<file path="src/rtl/prio_arbiter_pkg.sv">
// Shared encodings and helpers for the registered priority / round-robin arbiter.
package msi_pkg;

  typedef enum logic {
    IDLE  = 1'b0,
    GRANT = 1'b1
  } state_e;

  typedef enum logic {
    MODE_FIXED = 1'b0,
    MODE_RR    = 1'b1
  } mode_e;

  // Ceiling log2 with a floor of 1 so a 2-channel arbiter still gets a 1-bit index.
  function automatic int clog2(input int n);
    int r;
    r = 1;
    for (int k = 1; k < 31; k++) begin
      if ((1 << r) < n) r = k + 1;
    end
    return r;
  endfunction

endpackage

</file>
<file path="src/rtl/prio_arbiter_rr_pick.sv">
// Combinational winner picker: highest-index-wins in fixed mode, first set bit
// at or above start (wrapping mod N) in round-robin mode.
module rr_pick
  import msi_pkg::*;
#(
  parameter int N  = 8,
  parameter int IW = clog2(N)
) (
  input  logic [N-1:0]  req,
  input  logic [IW-1:0] start,
  input  logic          mode,
  output logic [IW-1:0] win,
  output logic          any
);

  logic [N-1:0]   low_mask;
  logic [2*N-1:0] masked;
  logic           found;

  // Lower copy is masked below start, upper copy is whole, so the lowest set bit
  // of the doubled vector is the wrapped round-robin winner.
  assign low_mask = (N'(1) << start) - N'(1);
  assign masked   = {req, req & ~low_mask};
  assign any      = |req;

  always_comb begin
    win   = '0;
    found = 1'b0;
    if (mode == MODE_RR) begin
      for (int i = 0; i < 2 * N; i++) begin
        if (!found && masked[i]) begin
          found = 1'b1;
          win   = (i >= N) ? IW'(i - N) : IW'(i);
        end
      end
    end else begin
      for (int i = 0; i < N; i++) begin
        if (req[i]) win = IW'(i);
      end
    end
  end

endmodule

</file>
<file path="src/rtl/prio_arbiter.sv">
// Registered N-channel arbiter holding a one-hot grant until DONE or abandon.
// Optional forced release after TMO grant cycles when ARB_TIMEOUT_EN is defined.
module prio_arbiter
  import msi_pkg::*;
#(
  parameter int N   = 8,
  parameter int IW  = clog2(N),
  parameter int TMO = 16
) (
  input  logic          CLK,
  input  logic          RST,
  input  logic [N-1:0]  REQ,
  input  logic          DONE,
  input  logic          MODE,
  output logic [N-1:0]  GNT,
  output logic [IW-1:0] IDX,
  output logic          E,
  output logic          TMO_ERR
);

  if (N < 2 || N > 32) begin : g_bad_n
    $error("prio_arbiter: N must be within 2..32");
  end
  if (TMO < 1) begin : g_bad_tmo
    $error("prio_arbiter: TMO must be at least 1");
  end

  state_e        state;
  logic [IW-1:0] ptr;
  logic [IW-1:0] win;
  logic          any;
  logic          user_rel;
  logic          tmo_hit;
  logic [IW-1:0] ptr_next;

  rr_pick #(.N(N), .IW(IW)) u_pick (
    .req   (REQ),
    .start (ptr),
    .mode  (MODE),
    .win   (win),
    .any   (any)
  );

  // DONE wins over abandon; both are a single ordinary release.
  assign user_rel = DONE || !REQ[IDX];
  assign ptr_next = (IDX == IW'(N - 1)) ? '0 : IDX + 1'b1;

`ifdef ARB_TIMEOUT_EN
  localparam int CW = clog2(TMO + 1);
  logic [CW-1:0] cnt;

  // Counter is zero on the grant edge, so TMO-1 here means TMO grant cycles elapsed.
  assign tmo_hit = (cnt == CW'(TMO - 1));

  always_ff @(posedge CLK or posedge RST) begin
    if (RST) begin
      cnt     <= '0;
      TMO_ERR <= 1'b0;
    end else begin
      TMO_ERR <= 1'b0;
      if (state == IDLE) begin
        cnt <= '0;
      end else if (user_rel || tmo_hit) begin
        cnt     <= '0;
        TMO_ERR <= !user_rel && tmo_hit;
      end else begin
        cnt <= cnt + 1'b1;
      end
    end
  end
`else
  assign tmo_hit = 1'b0;
  assign TMO_ERR = 1'b0;
`endif

  always_ff @(posedge CLK or posedge RST) begin
    if (RST) begin
      state <= IDLE;
      ptr   <= '0;
      GNT   <= '0;
      IDX   <= '0;
      E     <= 1'b0;
    end else begin
      case (state)
        IDLE: begin
          if (any) begin
            GNT   <= N'(1) << win;
            IDX   <= win;
            E     <= 1'b1;
            state <= GRANT;
          end
        end
        GRANT: begin
          if (user_rel || tmo_hit) begin
            GNT   <= '0;
            E     <= 1'b0;
            ptr   <= ptr_next;
            state <= IDLE;
          end
        end
        default: state <= IDLE;
      endcase
    end
  end

endmodule
</file>
<file path="config.mk">
export PLATFORM = ihp-sg13g2
export DESIGN_NAME = prio_arbiter
export DESIGN_NICKNAME = d
export VERILOG_FILES = /design/src/rtl/prio_arbiter_pkg.sv /design/src/rtl/prio_arbiter_rr_pick.sv /design/src/rtl/prio_arbiter.sv
export SDC_FILE = /design/constraint.sdc
export NUM_CORES = 1
export LEC_CHECK = 0
export BUFFER_PORTS_ARGS = -buffer_cell sg13g2_buf_2
export CAP_MARGIN = 20
export CORE_MARGIN = 20
export CORE_UTILIZATION = 42
export DETAILED_ROUTE_END_ITERATION = 8
export PLACE_DENSITY = 0.65
export SLEW_MARGIN = 20
export SYNTH_ARGS = -nofsm -noshare
export SYNTH_HDL_FRONTEND = slang
export SYNTH_SLANG_ARGS = --single-unit
</file>
<file path="constraint.sdc">
create_clock -name CLK -period 1.4 [get_ports CLK]
set_clock_uncertainty 0.05 [all_clocks]
set_input_delay 0 -clock CLK [delete_from_list [all_inputs] [get_ports CLK]]
set_output_delay 0 -clock CLK [all_outputs]
set_load 0.005 [all_outputs]
</file>
==> results.cfg, run 1 <==
[layout]
fin_nets = 190
drive_gt1_share_pct = 22.73
syn2layout_area_growth_pct = 15.64
fillers = 267
n_antenna_cell = 0

[drt]
wl_um = 4401
drt_iter0_markers = 94
metal2_length_um = 2245
metal4WireLength_um = 124
wl_metal3_um = 2032
first_pass_iters = 4
drc_errors = 0
vias = 1168
via_per_inst = 6.636
avgRoutedWirePerCell_um = 25.01
ant_nets = 0

[synthesis]
yosysTopAreaCellShare_pct = 37.53
ys_seq_area_share_pct = 37.53
post_synth_main_area_contributors = dfrbpq_1 38%, a21o_1 6.7%, o21ai_1 6.5%, nand2_1 4.5%, nand3_1 3.9%
syn_avg_cell_area_um2 = 14.71
synth_top_area_cell = dfrbpq_1
synth_area_um2 = 2088
yosysWarningCount = 1
postSynthCellCount = 142
ys.flop_type = dfrbpq_1
syn_nets = 154
netlist_top_cells_count = 16 x dfrbpq_1, 15 x o21ai_1, 13 x nand2_1, 11 x a21o_1, 10 x inv_1
ys_types = 30
synth_seq_cells = 16
yosysMostFrequentCell = dfrbpq_1

[power]
finalPower_mw = 2.055
vdd_drop_max_v = 0.009583
p_per_area_nw_per_um2 = 851.0
p_leak_nw = 140.9

[sta]
fmax_mhz = 754.1
fin_crit_ns = 1.326
whs_ns = 0.1367
fin_ws_ns = 0.07397
drv_fanout = 0
slew-limit-headroom_pct = 90.56
grt_setup_unrepaired = false
slew_viol_final = 0
tightest_slew_ns = 0.2368
hold_viol = 0
finalSetupViolCount = 0
timing.final.crit_share_pct = 94.72
setup_tns_ns = 0

[setup_path]
crit_type = flip-flop to flip-flop
reg2regPathDepth = 6
start_kind = flip-flop
worst_r2r_endpoint = GNT[1]
cp-end-kind = flip-flop
cp.required_ns = 1.42
cp_data_arrival_time_ns = 1.34
path_max_fanout = 8
startpoint = ptr[2]
ff2ff_setup_slack_ns = 0.07
r2r-start = ptr[2]

[run_status]
status = finished, final reports clean

[floorplanning]
start_util_pct = 46.37
io_pins = 25
fp.coreArea_um2 = 4503
die_area_um2 = 12210
row_count = 17
die_w_um = 110.5
die_h_um = 110.5
nWellTaps = 0

[hold_path]
worstHoldStart = MODE
holdCritPathClass = primary input to flip-flop
whs_endpoint = GNT[0]
min_path_cells = 4

[run]
cap_violations = 0

[cts]
htree_levels = 2
cts_buffers = 5
cts_sinks = 16
clk_pin_slew_worst_paths_ns = 0.04
clk_latency_ns = 0.18
cts.root.buffer_cell = buf_4
cts_tree = done
clockBufferDepth = 2

[placed_design]
dp_hpwl_um = 3536
pre_cts_ws_ns = 0.05938
gp_congestion = 0.4899
port_buffers = 23

[global_route]
track_usage_pct = 5.261
antenna_found_initial = 0
grt_pass1_wl_um = 7120
first_global_vias = 1117
grt_max_degree = 9
grt_overflow = 0
-- report_power, final --
| part | internal [mW] | switching (mW) |
|---|---|---|
| clock | 0.131 | 0.104 |
| sequential | 0.882 | 0.119 |
| combinational | 0.403 | 0.416 |
| total | 1.42 | 0.640 |
-- state kept, by name, indices dropped and copies added (netlist names) --
signal  flops
ptr         3
GNT         8
state       1
IDX         3
E           1
-- cell families (layout without fill, tap and decap cells) --
| group | Yosys count | in the layout | share of synthesized area (%) |
|---|---|---|---|
| simple gates | 65 | 65 | 29.11 |
| compound gates | 42 | 42 | 22.15 |
| flops | 16 | 16 | 37.53 |
| buf+inv | 12 | 46 | 4.084 |
| mux | 4 | 4 | 5.387 |
| xor+xnor | 2 | 2 | 1.390 |
| other cells | 1 | 1 | 0.3475 |
-- per-layer routing --
layer	vias up	part of all wire [%]	track usage (%)
Metal1	584	-	-
Metal2	552	51	13.58
Metal5	-	0	0
Metal3	32	46	8.149
Metal4	0	2.8	0
-- timing repair --
action	4_1_cts	5_1_grt
hold buffers	1	0
endpoints found under the hold margin	1	0
endpoints found under the setup margin	0	9
setup buffers	0	1
gates resized for setup	0	3
-- stage by stage --
stage,std cells,util (%),cell area [um^2]
detailed placement,169,51.29,2310
global placement,169,51.29,2310
CTS,175,53.26,2399
finish,176,53.63,2415
global route,176,53.63,2415
floorplan,142,-,2088
-- layout by cell type (no fill, tap or decap), types with 2 or more instances in the layout --
cell type,Yosys,final
and3_1,3,3
nor2_1,7,7
mux2_1,2,2
nor4_2,2,2
a22oi_1,2,2
o21ai_1,15,15
nand4_1,2,2
nand2b_1,8,8
buf_2,0,24
a21o_1,11,11
mux4_1,2,2
dfrbpq_2,0,2
a221oi_1,3,3
a21oi_1,7,7
nor2b_1,5,5
a21oi_2,4,4
and2_1,5,5
dfrbpq_1,16,14
nand3b_1,2,2
inv_1,10,10
nand3_1,9,9
or2_1,5,5
nand2_1,13,12
buf_4,0,5
buf_1,1,6
-- critical path, cell delays in order, from the launching register on --
cell,delay [ns]
dfrbpq_1,0.25
nand3_1,0.14
a21oi_2,0.14
o21ai_1,0.07
a21o_1,0.17
a221oi_1,0.22
a21o_1,0.15
-- area by class of cell --
cell class              count  area (um^2)  area share (%)
clock buffers               5        72.58           3.005
multi-input cells         113         1216           50.34
inverters                  10        54.43           2.254
tie cells                   1        7.258          0.3005
repair buffers             31        277.6           11.50
flip-flops and latches     16        787.5           32.61
-- worst max path at each step --
stage / to / slack (ns) / cells after the start
after CTS: GNT[0] / 0.03 / 6
after detailed placement: GNT[0] / 0.06 / 6
after global placement: GNT[0] / 0.07 / 6
final: GNT[1] / 0.07 / 6
after floorplan: GNT[1] / 0.18 / 6
after global routing: GNT[0] / 0.008 / 6
Power figures use the tool's default switching activity.
==> run 2: changes to the inputs <==
--- a/config.mk
+++ b/config.mk
@@ -11,7 +11,10 @@
 export CORE_UTILIZATION = 42
 export DETAILED_ROUTE_END_ITERATION = 8
 export PLACE_DENSITY = 0.65
+export SKIP_CTS_REPAIR_TIMING = 1
 export SLEW_MARGIN = 20
 export SYNTH_ARGS = -nofsm -noshare
 export SYNTH_HDL_FRONTEND = slang
+export SYNTH_HIERARCHICAL = 1
 export SYNTH_SLANG_ARGS = --single-unit
+export TNS_END_PERCENT = 50
==> results.cfg, run 2 <==
[run_status]
status = finished with violations
violations = negative setup slack

[synthesis]
synth_top_area_cell = dfrbpq_1
yosysMostFrequentCell = o21ai_1
ys_types = 29
ys.flop_type = dfrbpq_1
postSynthCellCount = 174
post_synth_main_area_contributors = dfrbpq_1 34%, o21ai_1 8.2%, a221oi_1 6.3%, nand2_1 5.0%, inv_1 4.0%
syn_avg_cell_area_um2 = 13.28
ys_seq_area_share_pct = 33.91
synth_area_um2 = 2312
synth_seq_cells = 16
yosysTopAreaCellShare_pct = 33.91
yosysWarningCount = 4
netlist_top_cells_count = 21 x o21ai_1, 17 x inv_1, 16 x dfrbpq_1, 16 x nand2_1, 12 x nor2_1
syn_nets = 186

[setup_path]
critPathMostFrequentCell = o21ai_1
worstPathCellList = buf_8 -> o21ai_1 -> a21oi_2 -> a221oi_1 -> o21ai_1 -> nand2b_2 -> nor4_2 -> nor2b_1 -> o21ai_1
ff2ff_setup_slack_ns = -0.09
crit_end = GNT[2]
reg2regPathDepth = 9
start_kind = flip-flop
cpPeakStageDelay_ns = 0.21
cp.required_ns = 1.40
path_max_fanout = 6
cp_data_arrival_time_ns = 1.49
crit_slowest_cell = dfrbpq_2
cp-end-kind = flip-flop
crit_type = flip-flop to flip-flop
startpoint = ptr[1]
r2r-start = ptr[1]
worst_r2r_endpoint = GNT[2]

[drt]
metal2_length_um = 2884
via_per_inst = 6.220
vias = 1443
ant_nets = 0
drt_iter0_markers = 105
wl_um = 5214
avgRoutedWirePerCell_um = 22.47
drc_errors = 0
metal4WireLength_um = 136
wl_metal3_um = 2193
first_pass_iters = 4

[power]
combPwrFrac_pct = 46.3
vdd_drop_max_v = 0.005118
clkPwrFrac_pct = 10.4
p_leak_nw = 145.7
seq_power_share_pct = 43.3
p_per_area_nw_per_um2 = 802.7
p_int_mw = 1.532
switchingPower_uw = 758.7
finalPower_mw = 2.291
switching_share_pct = 33.12

[layout]
top_register = GNT
reg_top3 = GNT: 8 flops, IDX: 3 flops, ptr: 3 flops
n_antenna_cell = 0
final_common_cell = buf_2
mostFrequentLayoutCells = 30 x buf_2, 28 x buf_1, 21 x o21ai_1
fin_area_um2 = 2854
largest_reg_flops = 8
drive_gt1_share_pct = 21.98
fin_nets = 246
syn2layout_area_growth_pct = 23.47

[placed_design]
dpl-instance-area_um2 = 2647
gp_congestion = 0.4860
port_buffers = 23
dp_hpwl_um = 4099

[sta]
hold_viol = 0
drv_fanout = 0
finalSetupViolCount = 8
slew-limit-headroom_pct = 91.90
grt_setup_unrepaired = true
tightest_slew_ns = 0.2031
fmax_mhz = 670.8
slew_viol_final = 0
fin_ws_ns = -0.09074
fin_crit_ns = 1.491
timing.final.crit_share_pct = 106.5

[cts]
clk_latency_ns = 0.18
cts_tree = done
clk_pin_slew_worst_paths_ns = 0.04
clockBufferDepth = 2
cts_sinks = 16
cts_buffers = 5
cts.root.buffer_cell = buf_4
htree_levels = 2

[global_route]
grt_overflow = 0
grt_max_degree = 9
antenna_found_initial = 0
grt_pass1_wl_um = 8244
track_usage_pct = 5.576
first_global_vias = 1389

[floorplanning]
nWellTaps = 0
die_h_um = 114.2
io_pins = 25
die_w_um = 114.2
row_count = 18
start_util_pct = 45.96
die_area_um2 = 13040
fp.coreArea_um2 = 5030

[run]
cap_violations = 0

[hold_path]
holdCritPathClass = primary input to async pin
-- run 2: cell types whose count changed in the layout (fill, tap and decap cells not counted), moves of 5 or more --
cell / before / now
nor2_1: 7 / 12
inv_1: 10 / 17
buf_2: 24 / 30
a221oi_1: 3 / 10
a21o_1: 11 / 3
o21ai_1: 15 / 21
buf_1: 6 / 28
-- run 2: kinds of logic after synthesis --
logic type	after synthesis	synth area share (%)
other	1	0.3140
DFF	16	33.91
and+or+nand+nor	76	28.81
AOI/OAI and AO/OA	50	22.91
xor gates and xnor gates	2	1.256
buffers and inverters	24	8.871
muxes	5	3.925
-- run 2: final cells by class --
cell class	instances	area (um^2)
multi-input cells	133	1370
tie cells	1	7.258
inverters	17	92.53
clock buffers	5	72.58
fillers	311	2175
flip-flops and latches	16	789.3
repair buffers	60	522.5
-- run 2: stage by stage --
| step | hold slack [ns] | cells | setup slack (ns) | TNS [ns] | utilization, % |
|---|---|---|---|---|---|
| 2_1_floorplan | 0.1175 | 174 | 0.0007219 | 0 | - |
| 3_3_place_gp | 0.2004 | 222 | -0.1677 | -0.9318 | 52.63 |
| 3_5_place_dp | 0.2029 | 222 | -0.1385 | -0.8414 | 52.63 |
| 4_1_cts | 0.1062 | 227 | -0.1595 | -1.019 | 54.08 |
| 5_1_grt | 0.1300 | 232 | -0.1698 | -1.025 | 56.75 |
| 6_report | 0.1063 | 232 | -0.09074 | -0.5316 | 56.75 |
-- run 2: worst max-delay path: cells and delay by family, from the launching register on --
family | cells | cell delay [ns]
DFF | 1 | 0.21
buffers and inverters | 1 | 0.09
and+or+nand+nor | 3 | 0.35
AOI/OAI and AO/OA | 5 | 0.67
-- run 2: layer usage --
layer	global-route usage (%)	vias to the layer above	part of all wire, %
Metal4	0	0	2.6
Metal5	0	-	0
Metal2	14.34	669	55
Metal3	8.660	37	42
Metal1	-	737	-
-- run 2: worst min-delay path by stage --
stage | cells after the start | end | from | slack (ns)
finish | 2 | IDX[2] | RST | 0.11
floorplan | 0 | GNT[0] | GNT[0] | 0.12
detailed placement | 1 | GNT[7] | GNT[7] | 0.20
CTS | 2 | IDX[2] | RST | 0.11
global route | 2 | GNT[7] | RST | 0.13
global placement | 1 | GNT[0] | GNT[0] | 0.20
-- run 2: power groups by stage --
| stage | Combinational, mW | Clock (mW) | Sequential (mW) |
|---|---|---|---|
| 4_1_cts | 0.937 | 0.244 | 0.980 |
| 5_1_grt | 1.16 | 0.266 | 1.01 |
| 3_3_place_gp | 0.922 | 0 | 0.983 |
| 2_1_floorplan | 0.676 | 0 | 0.962 |
| 6_report | 1.06 | 0.239 | 0.993 |
| 3_5_place_dp | 0.930 | 0 | 0.987 |
==> run 3: changes to the inputs <==
--- a/config.mk
+++ b/config.mk
@@ -10,9 +10,10 @@
 export CORE_MARGIN = 20
 export CORE_UTILIZATION = 42
 export DETAILED_ROUTE_END_ITERATION = 8
+export GPL_TIMING_DRIVEN = 0
 export PLACE_DENSITY = 0.65
 export SKIP_CTS_REPAIR_TIMING = 1
-export SLEW_MARGIN = 20
+export SLEW_MARGIN = 10
 export SYNTH_ARGS = -nofsm -noshare
 export SYNTH_HDL_FRONTEND = slang
 export SYNTH_HIERARCHICAL = 1
==> constraint.sdc (replaced) <==
create_clock -name CLK -period 1.5 [get_ports CLK]
set_clock_uncertainty 0.05 [all_clocks]
set_input_delay 0 -clock CLK [delete_from_list [all_inputs] [get_ports CLK]]
set_output_delay 0 -clock CLK [all_outputs]
set_load 0.005 [all_outputs]
==> results.cfg, run 3 (synthesis results as in run 2) <==
[layout]
multi_input_area_um2 = 1383
syn2layout_area_growth_pct = 25.59
mostFrequentLayoutCells = 26 x buf_1, 26 x buf_2, 21 x o21ai_1
fillers = 300
fin_nets = 245
ff_latch_area_um2 = 787.5
n_antenna_cell = 0
top_register = GNT
final_cell_count_no_fill = 231
drive_gt1_share_pct = 23.38
reg_top3 = GNT: 8 flops, IDX: 3 flops, ptr: 3 flops
largest_reg_flops = 8

[sta]
tightest_slew_ns = 0.3228
fin_ws_ns = -0.008603
fin_crit_ns = 1.509
slew-limit-headroom_pct = 87.13
slew_viol_final = 0
setup_tns_ns = -0.01132
fmax_mhz = 662.9
timing.final.crit_share_pct = 100.6
finalSetupViolCount = 2
hold_viol = 0
drv_fanout = 0
grt_setup_unrepaired = true

[setup_path]
path_delay_family = simple AND/OR/NAND/NOR gates
reg2regPathDepth = 12
cp_data_arrival_time_ns = 1.51
ff2ff_setup_slack_ns = -0.009
path_max_fanout = 7
crit_type = flip-flop to flip-flop
path_buf_inv = 3
worst-path-stages = 12
start_kind = flip-flop
cpPeakStageDelay_ns = 0.20
worstPathCellList = buf_8 -> nor2b_2 -> o21ai_1 -> a221oi_1 -> buf_2 -> nand3b_1 -> nand3_1 -> buf_2 -> nor2b_1 -> a22oi_1 -> or2_1 -> o21ai_1
cp.required_ns = 1.50
crit_slowest_cell = dfrbpq_2
cp-end-kind = flip-flop

[run]
cap_violations = 0

[floorplanning]
io_pins = 25
fp.coreArea_um2 = 5030
die_w_um = 114.2
row_count = 18
nWellTaps = 0
start_util_pct = 45.96
die_area_um2 = 13040
die_h_um = 114.2

[hold_path]
min_path_cells = 5
holdCritPathClass = primary input to flip-flop

[drt]
first_pass_iters = 4
wl_um = 5488
ant_nets = 0
avgRoutedWirePerCell_um = 23.76
drc_errors = 0
vias = 1456
drt_iter0_markers = 99
via_per_inst = 6.303

[cts]
cts.root.buffer_cell = buf_4
cts_buffers = 5
cts_sinks = 16
clockBufferDepth = 2
htree_levels = 2
cts_tree = done
clk_pin_slew_worst_paths_ns = 0.04
clk_latency_ns = 0.18

[placed_design]
dp_hpwl_um = 3817
gp_congestion = 0.4872
port_buffers = 23
dp.cells = 206

[global_route]
grt_overflow = 0
grt_max_degree = 9
grt_pass1_wl_um = 8114
antenna_found_initial = 0
first_global_vias = 1375
track_usage_pct = 5.714

[run_status]
violations = negative setup slack
status = finished with violations

[power]
vdd_drop_max_v = 0.01387
p_leak_nw = 147.3
p_per_area_nw_per_um2 = 760.3
-- run 3: changes by cell type in the layout (fill, tap and decap cells not counted), moves of 2 or more --
cell / previous run / this run
buf_1: 28 / 26
nand2_2: 0 / 3
buf_4: 5 / 8
buf_2: 30 / 26
nand2_1: 16 / 13
-- run 3: metal layers --
| metal | vias up | wire length [um] | share of wire [%] | track usage (%) |
|---|---|---|---|---|
| Metal1 | 735 | - | - | - |
| Metal2 | 654 | 3051 | 56 | 14.49 |
| Metal3 | 63 | 2171 | 40 | 9.029 |
| Metal4 | 4 | 245 | 4.5 | 0 |
| Metal5 | - | 20 | 0.36 | 0 |
-- run 3: cell type report --
class	count	share of cell area [%]
plain buffers	6	2.563
clock buffers	5	2.500
inverters	17	3.375
multi-input cells	133	47.62
flip-flops and latches	16	27.13
tie cells	1	0.2500
repair buffers	53	16.56
-- run 3: where the power goes --
group          switching (mW)  total (mW)  internal, mW
Clock                  0.0981       0.220         0.122
Combinational           0.552        1.09         0.536
Sequential             0.0950       0.899         0.804
Total                   0.745        2.21          1.46
-- run 3: worst reg2reg max path, stage by stage (launching register included) --
cell and delay [ns]:
dfrbpq_2 0.20, buf_8 0.08, nor2b_2 0.10, o21ai_1 0.09, a221oi_1 0.16, buf_2 0.13, nand3b_1 0.08, nand3_1 0.12
buf_2 0.13, nor2b_1 0.06, a22oi_1 0.06, or2_1 0.11, o21ai_1 0.04
-- run 3: path summary, 6_finish.rpt --
check	start	endpoint
min in group asynchronous	RST	ptr[2]
min	DONE	ptr[2]
max in group asynchronous	RST	GNT[0]
max	ptr[0]	GNT[3]
min reg2reg	GNT[0]	GNT[0]
max reg2reg	ptr[0]	GNT[3]
-- run 3: metrics by stage --
stage	power [mW]	util (%)	worst slack (ns)	cell area [um^2]	hold WS (ns)
after floorplan	1.530	-	0.09009	2312	0.1175
after global placement	1.772	50.11	-0.1697	2520	0.1993
after detailed placement	1.823	51.41	-0.3203	2586	0.1782
after CTS	2.049	52.85	-0.3534	2658	-0.01008
after global routing	2.343	57.72	-0.1370	2903	0.1532
final	2.207	57.72	-0.008603	2903	0.1410
